===== config.mk =====
export PLATFORM = ihp-sg13g2
export DESIGN_NAME = alu_arbiter_flat
export DESIGN_NICKNAME = d
export VERILOG_FILES = /design/src/rtl/alu_arbiter_if.sv /design/src/rtl/alu_arbiter.sv /design/src/flat_wrapper.sv
export SDC_FILE = /design/constraint.sdc
export NUM_CORES = 1
export LEC_CHECK = 0
export ABC_AREA = 1
export BUFFER_PORTS_ARGS = -buffer_cell sg13g2_buf_2
export CORE_ASPECT_RATIO = 1.5
export CORE_MARGIN = 22
export CORE_UTILIZATION = 48
export CTS_CLUSTER_DIAMETER = 60
export CTS_CLUSTER_SIZE = 8
export DETAILED_ROUTE_END_ITERATION = 12
export MAX_ROUTING_LAYER = Metal4
export PLACE_DENSITY = 0.82
export SYNTH_ARGS = -nofsm -noshare
export SYNTH_HDL_FRONTEND = slang
export SYNTH_SLANG_ARGS = --single-unit

===== constraint.sdc =====
create_clock -name clk -period 1.5 [get_ports clk]
set_clock_uncertainty 0.05 [all_clocks]
set_input_delay 0.225 -clock clk [delete_from_list [all_inputs] [get_ports clk]]
set_output_delay 0.225 -clock clk [all_outputs]
set_load 0.01 [all_outputs]

===== src/rtl/alu_arbiter_if.sv =====
`default_nettype none
// ============================================================================
// Module   : alu_arbiter_if
// Brief    : Requester, response and shared-ALU signals of the ALU arbiter.
// Revision : 1.0
// ============================================================================
interface alu_arbiter_if #(
    parameter int WIDTH = 8,
    parameter int NREQ  = 4
);
    localparam int c_gw = ($clog2(NREQ) > 1) ? $clog2(NREQ) : 1;

    logic [NREQ-1:0]       req_valid;
    logic [NREQ-1:0]       req_ready;
    logic [NREQ*WIDTH-1:0] req_a;
    logic [NREQ*WIDTH-1:0] req_b;
    logic [NREQ*3-1:0]     req_op;
    logic [NREQ-1:0]       rsp_valid;
    logic [NREQ-1:0]       rsp_ready;
    logic [WIDTH-1:0]      rsp_y;
    logic [3:0]            rsp_flags;
    logic [WIDTH-1:0]      alu_a;
    logic [WIDTH-1:0]      alu_b;
    logic [2:0]            alu_op;
    logic [WIDTH-1:0]      alu_y;
    logic                  alu_overflow;
    logic                  alu_carry;
    logic                  alu_zero;
    logic                  alu_negative;
    logic                  busy;
    logic [c_gw-1:0]       grant_id;

    modport master (
        output req_valid, req_a, req_b, req_op, rsp_ready,
               alu_y, alu_overflow, alu_carry, alu_zero, alu_negative,
        input  req_ready, rsp_valid, rsp_y, rsp_flags,
               alu_a, alu_b, alu_op, busy, grant_id
    );

    modport slave (
        input  req_valid, req_a, req_b, req_op, rsp_ready,
               alu_y, alu_overflow, alu_carry, alu_zero, alu_negative,
        output req_ready, rsp_valid, rsp_y, rsp_flags,
               alu_a, alu_b, alu_op, busy, grant_id
    );
endinterface
`default_nettype wire


===== src/rtl/alu_arbiter.sv =====
`default_nettype none
// ============================================================================
// Module   : alu_arbiter
// Brief    : Round-robin arbiter sharing one combinational ALU between NREQ
//            requesters; one operation in flight, result held until taken.
// Revision : 1.0
// ============================================================================
module alu_arbiter #(
    parameter int WIDTH = 8,
    parameter int NREQ  = 4
) (
    input  wire logic        clk,
    input  wire logic        rst_n,
    alu_arbiter_if.slave     bus
);
    localparam int c_gw = ($clog2(NREQ) > 1) ? $clog2(NREQ) : 1;
    localparam logic [NREQ-1:0] c_one       = NREQ'(1);
    localparam logic [c_gw-1:0] c_last_init = c_gw'(NREQ - 1);

    typedef enum logic [1:0] {
        ST_IDLE = 2'd0,
        ST_EXEC = 2'd1,
        ST_RESP = 2'd2
    } state_t;

    state_t           state_q, state_d;
    logic [c_gw-1:0]  last_grant_q, last_grant_d;
    logic [c_gw-1:0]  grant_q, grant_d;
    logic [WIDTH-1:0] a_q, a_d;
    logic [WIDTH-1:0] b_q, b_d;
    logic [2:0]       op_q, op_d;
    logic [WIDTH-1:0] y_q, y_d;
    logic [3:0]       flags_q, flags_d;

    logic [WIDTH-1:0] w_a  [NREQ];
    logic [WIDTH-1:0] w_b  [NREQ];
    logic [2:0]       w_op [NREQ];
    logic             w_found;
    logic [c_gw-1:0]  w_win;

    generate
        for (genvar g = 0; g < NREQ; g++) begin : g_unpack
            assign w_a[g]  = bus.req_a[g*WIDTH +: WIDTH];
            assign w_b[g]  = bus.req_b[g*WIDTH +: WIDTH];
            assign w_op[g] = bus.req_op[g*3 +: 3];
        end
    endgenerate

    // First pending requester at or after the one following the last grant.
    always_comb begin : p_arb
        int cand;
        cand    = 0;
        w_found = 1'b0;
        w_win   = '0;
        for (int k = 0; k < NREQ; k++) begin
            cand = (int'(last_grant_q) + 1 + k) % NREQ;
            if (!w_found && bus.req_valid[cand[c_gw-1:0]]) begin
                w_found = 1'b1;
                w_win   = cand[c_gw-1:0];
            end
        end
    end

    always_comb begin : p_next
        state_d      = state_q;
        last_grant_d = last_grant_q;
        grant_d      = grant_q;
        a_d          = a_q;
        b_d          = b_q;
        op_d         = op_q;
        y_d          = y_q;
        flags_d      = flags_q;
        unique case (state_q)
            ST_IDLE: begin
                if (w_found) begin
                    grant_d = w_win;
                    a_d     = w_a[w_win];
                    b_d     = w_b[w_win];
                    op_d    = w_op[w_win];
                    state_d = ST_EXEC;
                end
            end
            ST_EXEC: begin
                y_d     = bus.alu_y;
                flags_d = {bus.alu_overflow, bus.alu_carry, bus.alu_zero, bus.alu_negative};
                state_d = ST_RESP;
            end
            ST_RESP: begin
                if (bus.rsp_ready[grant_q]) begin
                    last_grant_d = grant_q;
                    state_d      = ST_IDLE;
                end
            end
            default: state_d = ST_IDLE;
        endcase
    end

    always_ff @(posedge clk or negedge rst_n) begin : p_regs
        if (!rst_n) begin
            state_q      <= ST_IDLE;
            last_grant_q <= c_last_init;
            grant_q      <= '0;
            a_q          <= '0;
            b_q          <= '0;
            op_q         <= '0;
            y_q          <= '0;
            flags_q      <= '0;
        end else begin
            state_q      <= state_d;
            last_grant_q <= last_grant_d;
            grant_q      <= grant_d;
            a_q          <= a_d;
            b_q          <= b_d;
            op_q         <= op_d;
            y_q          <= y_d;
            flags_q      <= flags_d;
        end
    end

    // The accept strobe is combinational, so it is also gated by reset.
    assign bus.req_ready = (state_q == ST_IDLE && w_found && rst_n) ? (c_one << w_win) : '0;
    assign bus.rsp_valid = (state_q == ST_RESP) ? (c_one << grant_q) : '0;
    assign bus.rsp_y     = y_q;
    assign bus.rsp_flags = flags_q;
    assign bus.alu_a     = a_q;
    assign bus.alu_b     = b_q;
    assign bus.alu_op    = op_q;
    assign bus.busy      = (state_q != ST_IDLE);
    assign bus.grant_id  = grant_q;
endmodule
`default_nettype wire


===== src/flat_wrapper.sv =====
// flat-port wrapper written by rule: the top's interface ports become plain ports
module alu_arbiter_flat 
#(
    parameter int WIDTH = 8,
    parameter int NREQ  = 4
)
  (clk, rst_n, bus_req_valid, bus_req_a, bus_req_b, bus_req_op, bus_rsp_ready, bus_alu_y, bus_alu_overflow, bus_alu_carry, bus_alu_zero, bus_alu_negative, bus_req_ready, bus_rsp_valid, bus_rsp_y, bus_rsp_flags, bus_alu_a, bus_alu_b, bus_alu_op, bus_busy, bus_grant_id);
  alu_arbiter_if #(.WIDTH(WIDTH), .NREQ(NREQ)) bus_i ();
  input  wire logic clk;
  input  wire logic rst_n;
  input wire logic [$bits(bus_i.req_valid)-1:0] bus_req_valid;
  input wire logic [$bits(bus_i.req_a)-1:0] bus_req_a;
  input wire logic [$bits(bus_i.req_b)-1:0] bus_req_b;
  input wire logic [$bits(bus_i.req_op)-1:0] bus_req_op;
  input wire logic [$bits(bus_i.rsp_ready)-1:0] bus_rsp_ready;
  input wire logic [$bits(bus_i.alu_y)-1:0] bus_alu_y;
  input wire logic [$bits(bus_i.alu_overflow)-1:0] bus_alu_overflow;
  input wire logic [$bits(bus_i.alu_carry)-1:0] bus_alu_carry;
  input wire logic [$bits(bus_i.alu_zero)-1:0] bus_alu_zero;
  input wire logic [$bits(bus_i.alu_negative)-1:0] bus_alu_negative;
  output wire logic [$bits(bus_i.req_ready)-1:0] bus_req_ready;
  output wire logic [$bits(bus_i.rsp_valid)-1:0] bus_rsp_valid;
  output wire logic [$bits(bus_i.rsp_y)-1:0] bus_rsp_y;
  output wire logic [$bits(bus_i.rsp_flags)-1:0] bus_rsp_flags;
  output wire logic [$bits(bus_i.alu_a)-1:0] bus_alu_a;
  output wire logic [$bits(bus_i.alu_b)-1:0] bus_alu_b;
  output wire logic [$bits(bus_i.alu_op)-1:0] bus_alu_op;
  output wire logic [$bits(bus_i.busy)-1:0] bus_busy;
  output wire logic [$bits(bus_i.grant_id)-1:0] bus_grant_id;
  assign bus_i.req_valid = bus_req_valid;
  assign bus_i.req_a = bus_req_a;
  assign bus_i.req_b = bus_req_b;
  assign bus_i.req_op = bus_req_op;
  assign bus_i.rsp_ready = bus_rsp_ready;
  assign bus_i.alu_y = bus_alu_y;
  assign bus_i.alu_overflow = bus_alu_overflow;
  assign bus_i.alu_carry = bus_alu_carry;
  assign bus_i.alu_zero = bus_alu_zero;
  assign bus_i.alu_negative = bus_alu_negative;
  assign bus_req_ready = bus_i.req_ready;
  assign bus_rsp_valid = bus_i.rsp_valid;
  assign bus_rsp_y = bus_i.rsp_y;
  assign bus_rsp_flags = bus_i.rsp_flags;
  assign bus_alu_a = bus_i.alu_a;
  assign bus_alu_b = bus_i.alu_b;
  assign bus_alu_op = bus_i.alu_op;
  assign bus_busy = bus_i.busy;
  assign bus_grant_id = bus_i.grant_id;
  alu_arbiter #(.WIDTH(WIDTH), .NREQ(NREQ)) u_core (.clk(clk), .rst_n(rst_n), .bus(bus_i));
endmodule

* Word-level counts from Yosys, hierarchy flattened
Index checks and enable logic that the tools add are counted.
** Word-level totals
- Bits in registers :: 37
- RAM bits :: 0
- Memories :: 0
- Memory bits (read-only) :: 0
- Input port bits :: 98
- Output and inout bits :: 42
- Logic and storage cells :: 70
- Bits in latches :: 0
** Cells by class
- Reductions and logical operators :: 13
- Multiply operators :: 0
- Equal/unequal tests :: 4
- Shift operators :: 2
- Divide/modulo/power cells :: 0
- Multiplexer cells :: 32
- $lt $le $gt $ge :: 6
- Bitwise gates (word level) :: 1
- $add $sub $neg :: 4
** Operators by type and width (number)
- $bmux 8 s2 :: 2
- $mux 8 :: 4
- $lt 2x3->1 const B :: 5
- $mux 2 :: 6
- $bmux 1 s2 :: 5
- $mux 1 :: 9
- $mux 4 :: 2
- $shl 1x2->4 const A :: 2
- $bmux 3 s2 :: 1
- $mux 3 :: 2
- $pmux 2 s3 :: 1
- $reduce_and 2->1 :: 3
- $logic_and 1x1->1 :: 5
- $add 2x1->2 const B :: 2
- $add 2x2->2 const B :: 2
- $ne 2x1->1 const B :: 2
- $ge 3x3->1 const B :: 1
- $logic_not 1->1 :: 3
- $not 2->3 :: 1
- $eq 2x1->1 const B :: 1
- $eq 2x2->1 const B :: 1
- $logic_not 2->1 :: 1
- $reduce_bool 2->1 :: 1

* Longest topological paths before layout
Gate-level depths: netlist (run 1).
- Word-level depth :: 17
- Gate-level depth with buffers :: 16

* Worst setup path after synthesis (run 1)
Ideal clock, no wire load.
- Path kind :: register -> output
- Start point :: reg u_core.last_grant_q[0]
- End point :: out bus_req_ready[1]
- Slack :: 99 ps
- Arrival :: 1126 ps
- Cell stages (with the launch flop) :: 14
- Cells stage by stage :: dfrbpq_1 buf_8 inv_4 nand2_2 nand2_2 nor2_2 nand2_1 nand2_1 nand2_2 nand2_1 nand2_2 buf_4 buf_4 nor4_1
** Between the ends
- Longest elaborated chain between the ends :: 16
- Elaborated cells on any way between the ends :: 30
** RTL lines
- from (decl) :: line alu_arbiter.sv:27 : logic [c_gw-1:0] last_grant_q, last_grant_d;
- from (signal assigned) :: line alu_arbiter.sv:101 : last_grant_q <= c_last_init;
- from (signal assigned) :: line alu_arbiter.sv:110 : last_grant_q <= last_grant_d;
- $add 2x1->2 * :: line alu_arbiter.sv:56 : cand = (int'(last_grant_q) + 1 + k) % NREQ;
- parallel branches: the longest is 14 deep, another holds $add 2x2->2
- $mux 4 * :: line alu_arbiter.sv:121 : assign bus.req_ready = (state_q == ST_IDLE && w_found && rst_n) ? (c_one << w_win) : '0;
- to (decl) :: line flat_wrapper.sv:21 : output wire logic [$bits(bus_i.req_ready)-1:0] bus_req_ready;
Every way passes the cells marked *. The select of a mux whose other input is x is not followed.

* Worst setup path in the final report (run 1)
- Start point :: reg u_core.last_grant_q[0]
- End point :: reg u_core.b_q[0] (netlist: u_core.bus.alu_b[0])
** Between the ends
- Longest elaborated chain between the ends :: 17
- Elaborated cells on any way between the ends :: 31
** RTL lines
- $add 2x1->2 * :: line alu_arbiter.sv:56
- parallel branches: the longest is 16 deep, another holds $add 2x2->2
- to (signal assigned) :: line alu_arbiter.sv:104 : b_q <= '0;
- to (signal assigned) :: line alu_arbiter.sv:113 : b_q <= b_d;
- to (decl) :: line alu_arbiter.sv:30 : logic [WIDTH-1:0] b_q, b_d;
Marked as above.
A chain may end at the register's enable or synchronous reset.

==> results.toml, run 1 <==
[sta]
fin_crit_ps = 1639
tightest_slew_ps = 220.5
finalSetupTns_ps = -1194
drv_fanout = 0
rsz0062_at_grt = "true"
drv_slew = 0
fmaxAchievable_mhz = 610.3
finalHoldViolations = 0
fin_ws_ps = -138.6
relSlewSlack_pct = 91.20
fin_crit_sh_pct = 109.2
finalSetupViolCount = 22

[place]
place_congestion = 0.7315
preCtsSetupSlack_ps = -51.41
port_buffers = 139
place_hpwl_mm = 10.87

[route]
drt_iter0_markers = 146
dr.pass1.iters = 4
drc = 0
wl_mm = 13.44
wl_per_cell_um = 26.31
vias_per_cell = 5.599
ant_nets = 0
route.vias.total = 2861

[global_routing]
grt_antenna_before_repair = 0
grt_pass1_vias = 2871
grtUsageTotal_pct = 13.09
grt_max_degree = 9
grt-ovfl-total = 0
grt_first_pass_wirelength_mm = 19.94

[synth]
yosysMostFrequentCell = "nand3_1"
ys.warnings.count = 1
synth_area_leaders = "dfrbpq_1, nand3_1, nor2b_1"
synth-seq-cells = 37
syn_area_um2 = 4378
synth.distinct_cells = 23
synth_flop_cell = "dfrbpq_1"
synth_top_area_share_pct = 41.40
synth_commonest_cells = "nand3_1, nand2_1, nor2b_1"
netlist_instances = 321
syn_avg_cell_area_um2 = 13.64
synth_nets = 419
synth_top_area_cell = "dfrbpq_1"
yosysSeqAreaShare_pct = 41.40

[setup_path]
path_cells = "buf_8 -> inv_8 -> nand2_2 -> nand2_2 -> nand2_1 -> nand3_1 -> nor2_2 -> inv_2 -> nand2_2 -> buf_8 -> nand2_2 -> buf_1 -> buf_1 -> buf_1 -> nor2b_1 -> nor2_2 -> nor2b_2 -> nor2b_1"
critPathTopFamily = "simple AND/OR/NAND/NOR gates"
required_ps = 1560
critPathBufInv = 7
worstSetupPathType = "register to register"
critPathArrivalTime_ps = 1690
crit_fanout = 8
slowest_delay_ps = 200
cpMostUsedCell = "nand2_2"
crit_path_start_kind = "register"
crit_slowest_cell = "dfrbpq_2"
end_kind = "register"

[clocking]
clk_latency_ps = 220
cts.sink_count = 37
root_buffer = "buf_4"
clk_path_buf_depth = 2
cts.htree.levels = 3
cts_made_buffers = 9
cts.clk_slew.worst_paths_ps = 40
cts_tree = "built"

[run_status]
status = "finished with violations"
violations = "negative setup slack"

[floorplan]
start_util_pct = 49.65
core_region_area_um2 = 8818
die-area_um2 = 19640
rows = 30
die-height_um = 161.0
die_x_um = 122.0
ioPinCount = 140
num_tap_cells = 0

[min_path]
hold_class = "primary input to register"

[finish]
drive_gt1_share_pct = 42.47
nNetsFinal = 608
area_growth_pct = 45.67
fill_cells = 448
antenna_cells = 0

[flow_run]
drv_cap = 0
## through the flow
| stage | std cells | util [%] | area [um^2] | hold WS [ps] |
|---|---|---|---|---|
| after global placement | 482 | 66.60 | 5873 | 247.8 |
| final | 511 | 72.33 | 6378 | 143.5 |
| after detailed placement | 482 | 66.60 | 5873 | 248.6 |
| after global routing | 511 | 72.33 | 6378 | 124.1 |
| after CTS | 505 | 70.91 | 6252 | 134.9 |
| after floorplan | 321 | - | 4378 | 261.6 |
## worst register-to-register path: cells and delay by family (launching register included)
family / cells / stage delay (ps)
and+or+nand+nor: 11 / 750
DFF: 1 / 200
buffers and inverters: 7 / 520
## timing repair
item | 4_1_cts | 5_1_grt
pin swaps | 10 | 6
setup endpoints to repair | 22 | 23
hold buffers | 0 | 0
resized for setup | 30 | 19
setup buffers | 12 | 8
## metal layers
metal | wire length, um | up-vias | global-route usage, %
Metal5 | 0 | - | -
Metal4 | 778 | 0 | 0.2384
Metal3 | 5213 | 116 | 13.04
Metal2 | 7450 | 1283 | 25.99
Metal1 | - | 1462 | -
## layout make-up
| class | count | area (um^2) | share of cell area, % |
|---|---|---|---|
| timing repair buffer | 196 | 1905 | 29.87 |
| inverter | 13 | 85.28 | 1.337 |
| sequential | 37 | 1816 | 28.48 |
| multi-input combinational | 253 | 2424 | 38.01 |
| clock inverter | 3 | 16.33 | 0.2560 |
| clock buffer | 9 | 130.6 | 2.048 |
## logic make-up (layout without fill, tap and decap cells)
kind of cell	after synthesis	count (layout)	share of synthesized area, %
AO/OA/AOI/OAI	13	13	2.694
XOR/XNOR	2	2	0.6631
buffers and inverters	31	221	5.968
flip-flops	37	37	41.40
multiplexers	12	12	4.973
AND/OR/NAND/NOR	226	226	44.30
## state kept, by name (all words and copies together) (netlist names)
name and flops:
u_core.bus.alu_a 8, u_core.bus.alu_b 8, u_core.bus.rsp_y 8, u_core.bus.rsp_flags 4
u_core.bus.alu_op 3, u_core.bus.grant_id 2, u_core.last_grant_q 2, u_core.state_q 2
## placed cells by master, fill, tap and decap left out, drive strengths merged
cell type | synthesis | final
xor2 | 1 | 1
xnor2 | 1 | 1
mux2 | 12 | 12
o21ai | 3 | 3
nand3 | 65 | 65
nand4 | 2 | 2
nor2 | 41 | 41
nor3 | 7 | 7
a21oi | 10 | 10
nor2b | 44 | 44
dfrbpq | 37 | 37
nor4 | 2 | 2
nand2b | 13 | 13
buf | 18 | 205
nand2 | 52 | 52
inv | 13 | 16
## final timing paths
kind                                   startpoint                       to  slack (ps)  depth (start not counted)
max                        u_core.last_grant_q[0]      u_core.bus.alu_b[0]        -140                         18
min                                  bus_alu_zero  u_core.bus.rsp_flags[1]         140                          2
max reg2reg                u_core.last_grant_q[0]      u_core.bus.alu_b[0]        -140                         18
min reg2reg                   u_core.bus.alu_b[2]      u_core.bus.alu_b[2]         260                          2
max in group asynchronous                   rst_n      u_core.bus.alu_a[0]         810                          3
min in group asynchronous                   rst_n      u_core.bus.alu_a[3]         180                          1
Power of run 1 is left out: the tool's default activity adds up to more than one toggle a clock period on the data nets, which glitch-free logic cannot reach.
==> run 2, diff against run 1 <==
CORE_ASPECT_RATIO = 0.6   (was 1.5)
==> run 2 against run 1 <==
  * The flow still finishes with violations (negative setup slack)
  * Register-to-register slack about the same
  * Sequential share of layout area decreased by 0.47 points
  * Via count decreased by 0.24%
  * Critical path type is now register to output port
  * Count of clock-buffer cells in the layout unchanged
  * Cell area increased by 1.7%
  * Maximum frequency decreased by 5.1%
  * Core utilization increased by 1.2 points
  * Non-clock buffer count increased by 6
  * Critical path depth decreased by 7
==> results.toml, run 2 (same netlist as run 1, synthesis figures left out) <==
[clocking]
root_buffer = "buf_4"
cts.clk_slew.worst_paths_ps = 40
cts_tree = "built"
clk_path_buf_depth = 2
clk_latency_ps = 230
cts_made_buffers = 9
cts.htree.levels = 3
cts.sink_count = 37

[route]
route.vias.total = 2854
wl_per_cell_um = 27.27
drc = 0
dr.pass1.iters = 4
drt_iter0_markers = 117
ant_nets = 0
wl_mm = 14.10
vias_per_cell = 5.520

[global_routing]
grt_antenna_before_repair = 0
grtUsageTotal_pct = 12.51
grt-ovfl-total = 0
grt_pass1_vias = 2910
grt_max_degree = 9
grt_first_pass_wirelength_mm = 19.88

[setup_path]
crit_fanout = 6
cpMostUsedCell = "nand2_2"
crit_path_start_kind = "register"
end_kind = "output port"
critPathArrivalTime_ps = 1450
critPathBufInv = 4
worstSetupPathType = "register to output port"
path_cells = "buf_8 -> inv_8 -> nand2_2 -> nand2_2 -> nor2_2 -> nand4_1 -> nand3_1 -> buf_2 -> nand2_2 -> nor3_2 -> buf_2"
crit_slowest_cell = "dfrbpq_2"
critPathTopFamily = "simple AND/OR/NAND/NOR gates"
required_ps = 1220
slowest_delay_ps = 200

[floorplan]
start_util_pct = 49.61
num_tap_cells = 0
die_x_um = 167.3
die-height_um = 118.0
ioPinCount = 140
core_region_area_um2 = 8825
rows = 19
die-area_um2 = 19740

[sta]
hold_slack_ps = 144.2
tightest_slew_ps = 229.3
finalSetupViolCount = 23
fin_ws_ps = -226.9
fin_crit_ps = 1727
fmaxAchievable_mhz = 579.1
fin_crit_sh_pct = 115.1
finalSetupTns_ps = -2934
finalHoldViolations = 0
drv_fanout = 0
rsz0062_at_grt = "true"
drv_slew = 0
relSlewSlack_pct = 90.85

[finish]
area_growth_pct = 48.11
fill_cells = 395
regArea_um2 = 1816
postLayoutCellArea_um2 = 6485
nNetsFinal = 614
layout.cells.most_common_list = "buf_2, nand3_1, nor2b_1"
layout_commonest_cell = "buf_2"
drive_gt1_share_pct = 45.65
multi_input_area_um2 = 2478
antenna_cells = 0
fin_util_pct = 73.48

[place]
place_congestion = 0.8020
place_hpwl_mm = 10.78
port_buffers = 139
placed_area_um2 = 5804

[run_status]
status = "finished with violations"
violations = "negative setup slack"

[min_path]
hold_class = "primary input to register"

[flow_run]
drv_cap = 0
[run 2: cell count changes in the layout (fill, tap and decap cells not counted), sizes merged]
cell  change
buf       +6
[run 2: final cells by class]
| cell class | instances | area share [%] |
|---|---|---|
| multi-input cells | 253 | 38.22 |
| repair buffers | 202 | 30.19 |
| inverters | 13 | 1.315 |
| clock buffers | 9 | 2.015 |
| clock inverters | 3 | 0.2518 |
| flip-flops and latches | 37 | 28.01 |
[run 2: repair_timing]
| action | 4_1_cts | 5_1_grt |
|---|---|---|
| hold buffers | 0 | 0 |
| setup endpoints to repair | 22 | 24 |
| resized for setup | 31 | 43 |
| pin swaps | 11 | 15 |
| setup buffers | 19 | 10 |
[run 2: per-stage QoR]
stage          setup slack (ps)  instances
6_report                 -226.9        517
5_1_grt                  -323.3        517
4_1_cts                  -148.2        510
3_5_place_dp             -47.59        479
3_3_place_gp             -1.405        479
2_1_floorplan             99.33        321
[run 2: worst paths after layout]
| kind | end | start | cells past startpoint | slack (ps) |
|---|---|---|---|---|
| max | bus_req_ready[2] | u_core.last_grant_q[0] | 11 | -230 |
| min | u_core.bus.rsp_y[4] | bus_alu_y[4] | 2 | 140 |
| max reg2reg | u_core.bus.alu_op[1] | u_core.last_grant_q[0] | 18 | -140 |
| min reg2reg | u_core.bus.alu_a[7] | u_core.bus.alu_a[7] | 2 | 260 |
| max in group asynchronous | u_core.bus.rsp_y[1] | rst_n | 3 | 660 |
| min in group asynchronous | u_core.bus.alu_a[6] | rst_n | 1 | 200 |
[run 2: per-layer routing]
layer	wire [um]	vias to the layer above	GRT usage [%]
Metal3	6768	68	15.62
Metal1	-	1470	-
Metal4	407	0	0
Metal5	0	-	-
Metal2	6925	1316	20.88
Power of run 2 is left out for the same reason.
==> run 3, diff against run 2 <==
CORE_UTILIZATION = 45   (was 48)
PLACE_DENSITY = 0.77   (was 0.82)
SETUP_SLACK_MARGIN = 0.4   (was default)
clock period = 1.98 ns   (was 1.5 ns; I/O delays follow)
==> run 3 against run 2 <==
  * The flow now finishes without violations
  * Setup slack improved by 420 ps
  * Register-to-register slack improved by 370 ps
  * Sequential share of layout area increased by 0.74 points
  * Critical path depth fell by 1
  * Global-route usage is 0.87 points lower
  * Cell area fell by 2.6%
  * Die area is 4.5% higher
  * Flip-flop and latch count is the same
==> results.toml, run 3 (same netlist as run 1, synthesis figures left out) <==
[run_status]
status = "completed"

[place]
port_buffers = 139
place_hpwl_mm = 10.71
place_congestion = 0.7610

[global_routing]
grt_max_degree = 9
grt_use_metal3_pct = 14.08
grt_first_pass_wirelength_mm = 18.83
metal4_usage_pct = 0.4129
grtUsageTotal_pct = 11.64
grt-ovfl-total = 0
grt_pass1_vias = 2851
use_metal2_pct = 19.59
grt_busiest_layer = "Metal2"
grt_antenna_before_repair = 0

[setup_path]
reg2reg_depth = 18
worstSetupPathType = "register to output port"
crit_path_start_kind = "register"
required_ps = 1630
end_kind = "output port"
critPathArrivalTime_ps = 1440
crit_fanout = 5

[sta]
tightest_slew_ps = 233.5
fin_crit_ps = 1785
rsz0062_at_grt = "true"
relSlewSlack_pct = 90.69
finalHoldViolations = 0
fin_crit_sh_pct = 90.16
drv_slew = 0
finalSetupTns_ps = 0
drv_fanout = 0
fmaxAchievable_mhz = 560.2
finalSetupViolCount = 0

[route]
drc = 0
route.metal3.wl_mm = 6.401
vias_per_cell = 5.433
wl_per_cell_um = 26.57
route.vias.total = 2760
drt-metal2-wl_mm = 6.615
dr.pass1.iters = 4
ant_nets = 0
drt_iter0_markers = 97
metal4WireLength_um = 479
wl_mm = 13.50

[floorplan]
start_util_pct = 45.53
rows = 20
die-height_um = 120.4
ioPinCount = 140
num_tap_cells = 0
core_region_area_um2 = 9616
die_x_um = 171.3
die-area_um2 = 20630

[clocking]
root_buffer = "buf_4"
cts_made_buffers = 9
clk_latency_ps = 230
clk_path_buf_depth = 2
cts.clk_slew.worst_paths_ps = 40
cts.sink_count = 37
cts.htree.levels = 3
cts_tree = "built"

[flow_run]
drv_cap = 0

[finish]
antenna_cells = 0
layout_commonest_cell = "buf_2"
layout.cells.most_common_list = "buf_2, nand3_1, nor2b_1"
nNetsFinal = 605
drive_gt1_share_pct = 41.54
area_growth_pct = 44.30
fill_cells = 492

[min_path]
whs_path_depth = 2
hold_class = "primary input to register"
[run 3: per-layer routing]
layer,part of all wire [%],vias up
Metal4,3.5,0
Metal3,47,73
Metal1,-,1453
Metal5,0,-
Metal2,49,1234
[run 3: per-stage QoR]
stage	cells	hold slack [ps]	worst slack (ps)	area (um^2)	utilization, %
2_1_floorplan	321	261.6	487.9	4378	-
3_3_place_gp	471	247.4	283.5	5668	58.94
3_5_place_dp	471	255.8	164.7	5668	58.94
4_1_cts	505	210.2	288.7	6167	64.13
5_1_grt	508	199.0	100.1	6318	65.70
6_report	508	217.5	194.8	6318	65.70
[run 3: worst paths after layout]
kind	to	slack (ps)	startpoint
worst max-delay path	bus_req_ready[2]	190	u_core.last_grant_q[0]
worst min-delay path	u_core.bus.rsp_y[1]	220	bus_alu_y[1]
worst max register to register	u_core.bus.alu_b[3]	230	u_core.last_grant_q[0]
worst min register to register	u_core.bus.alu_a[5]	260	u_core.bus.alu_a[5]
max in group asynchronous	u_core.bus.rsp_flags[1]	960	rst_n
min in group asynchronous	u_core.bus.alu_a[0]	260	rst_n
[run 3: final cells by class]
| cell class | instances | area (um^2) | area share, % |
|---|---|---|---|
| Clock inverter | 3 | 16.33 | 0.2585 |
| Inverter | 13 | 78.02 | 1.235 |
| Multi-Input combinational cell | 253 | 2413 | 38.20 |
| Sequential cell | 37 | 1816 | 28.75 |
| Timing Repair Buffer | 193 | 1863 | 29.49 |
| Clock buffer | 9 | 130.6 | 2.068 |
[run 3: critical path: stages, from the launching register on]
cell	delay (ps)
dfrbpq_2	230
buf_8	100
nand2_2	30
nand2_2	80
nor2_2	130
nand4_1	170
nand3_1	100
buf_4	120
nand2_2	70
nor3_2	70
buf_2	100
[run 3: repair_timing]
| item | in CTS | in global routing |
|---|---|---|
| resized for setup | 39 | 23 |
| setup buffers | 22 | 3 |
| setup endpoints to repair | 23 | 23 |
| pin swaps | 7 | 15 |
| hold buffers | 0 | 0 |
Power of run 3 is left out for the same reason.
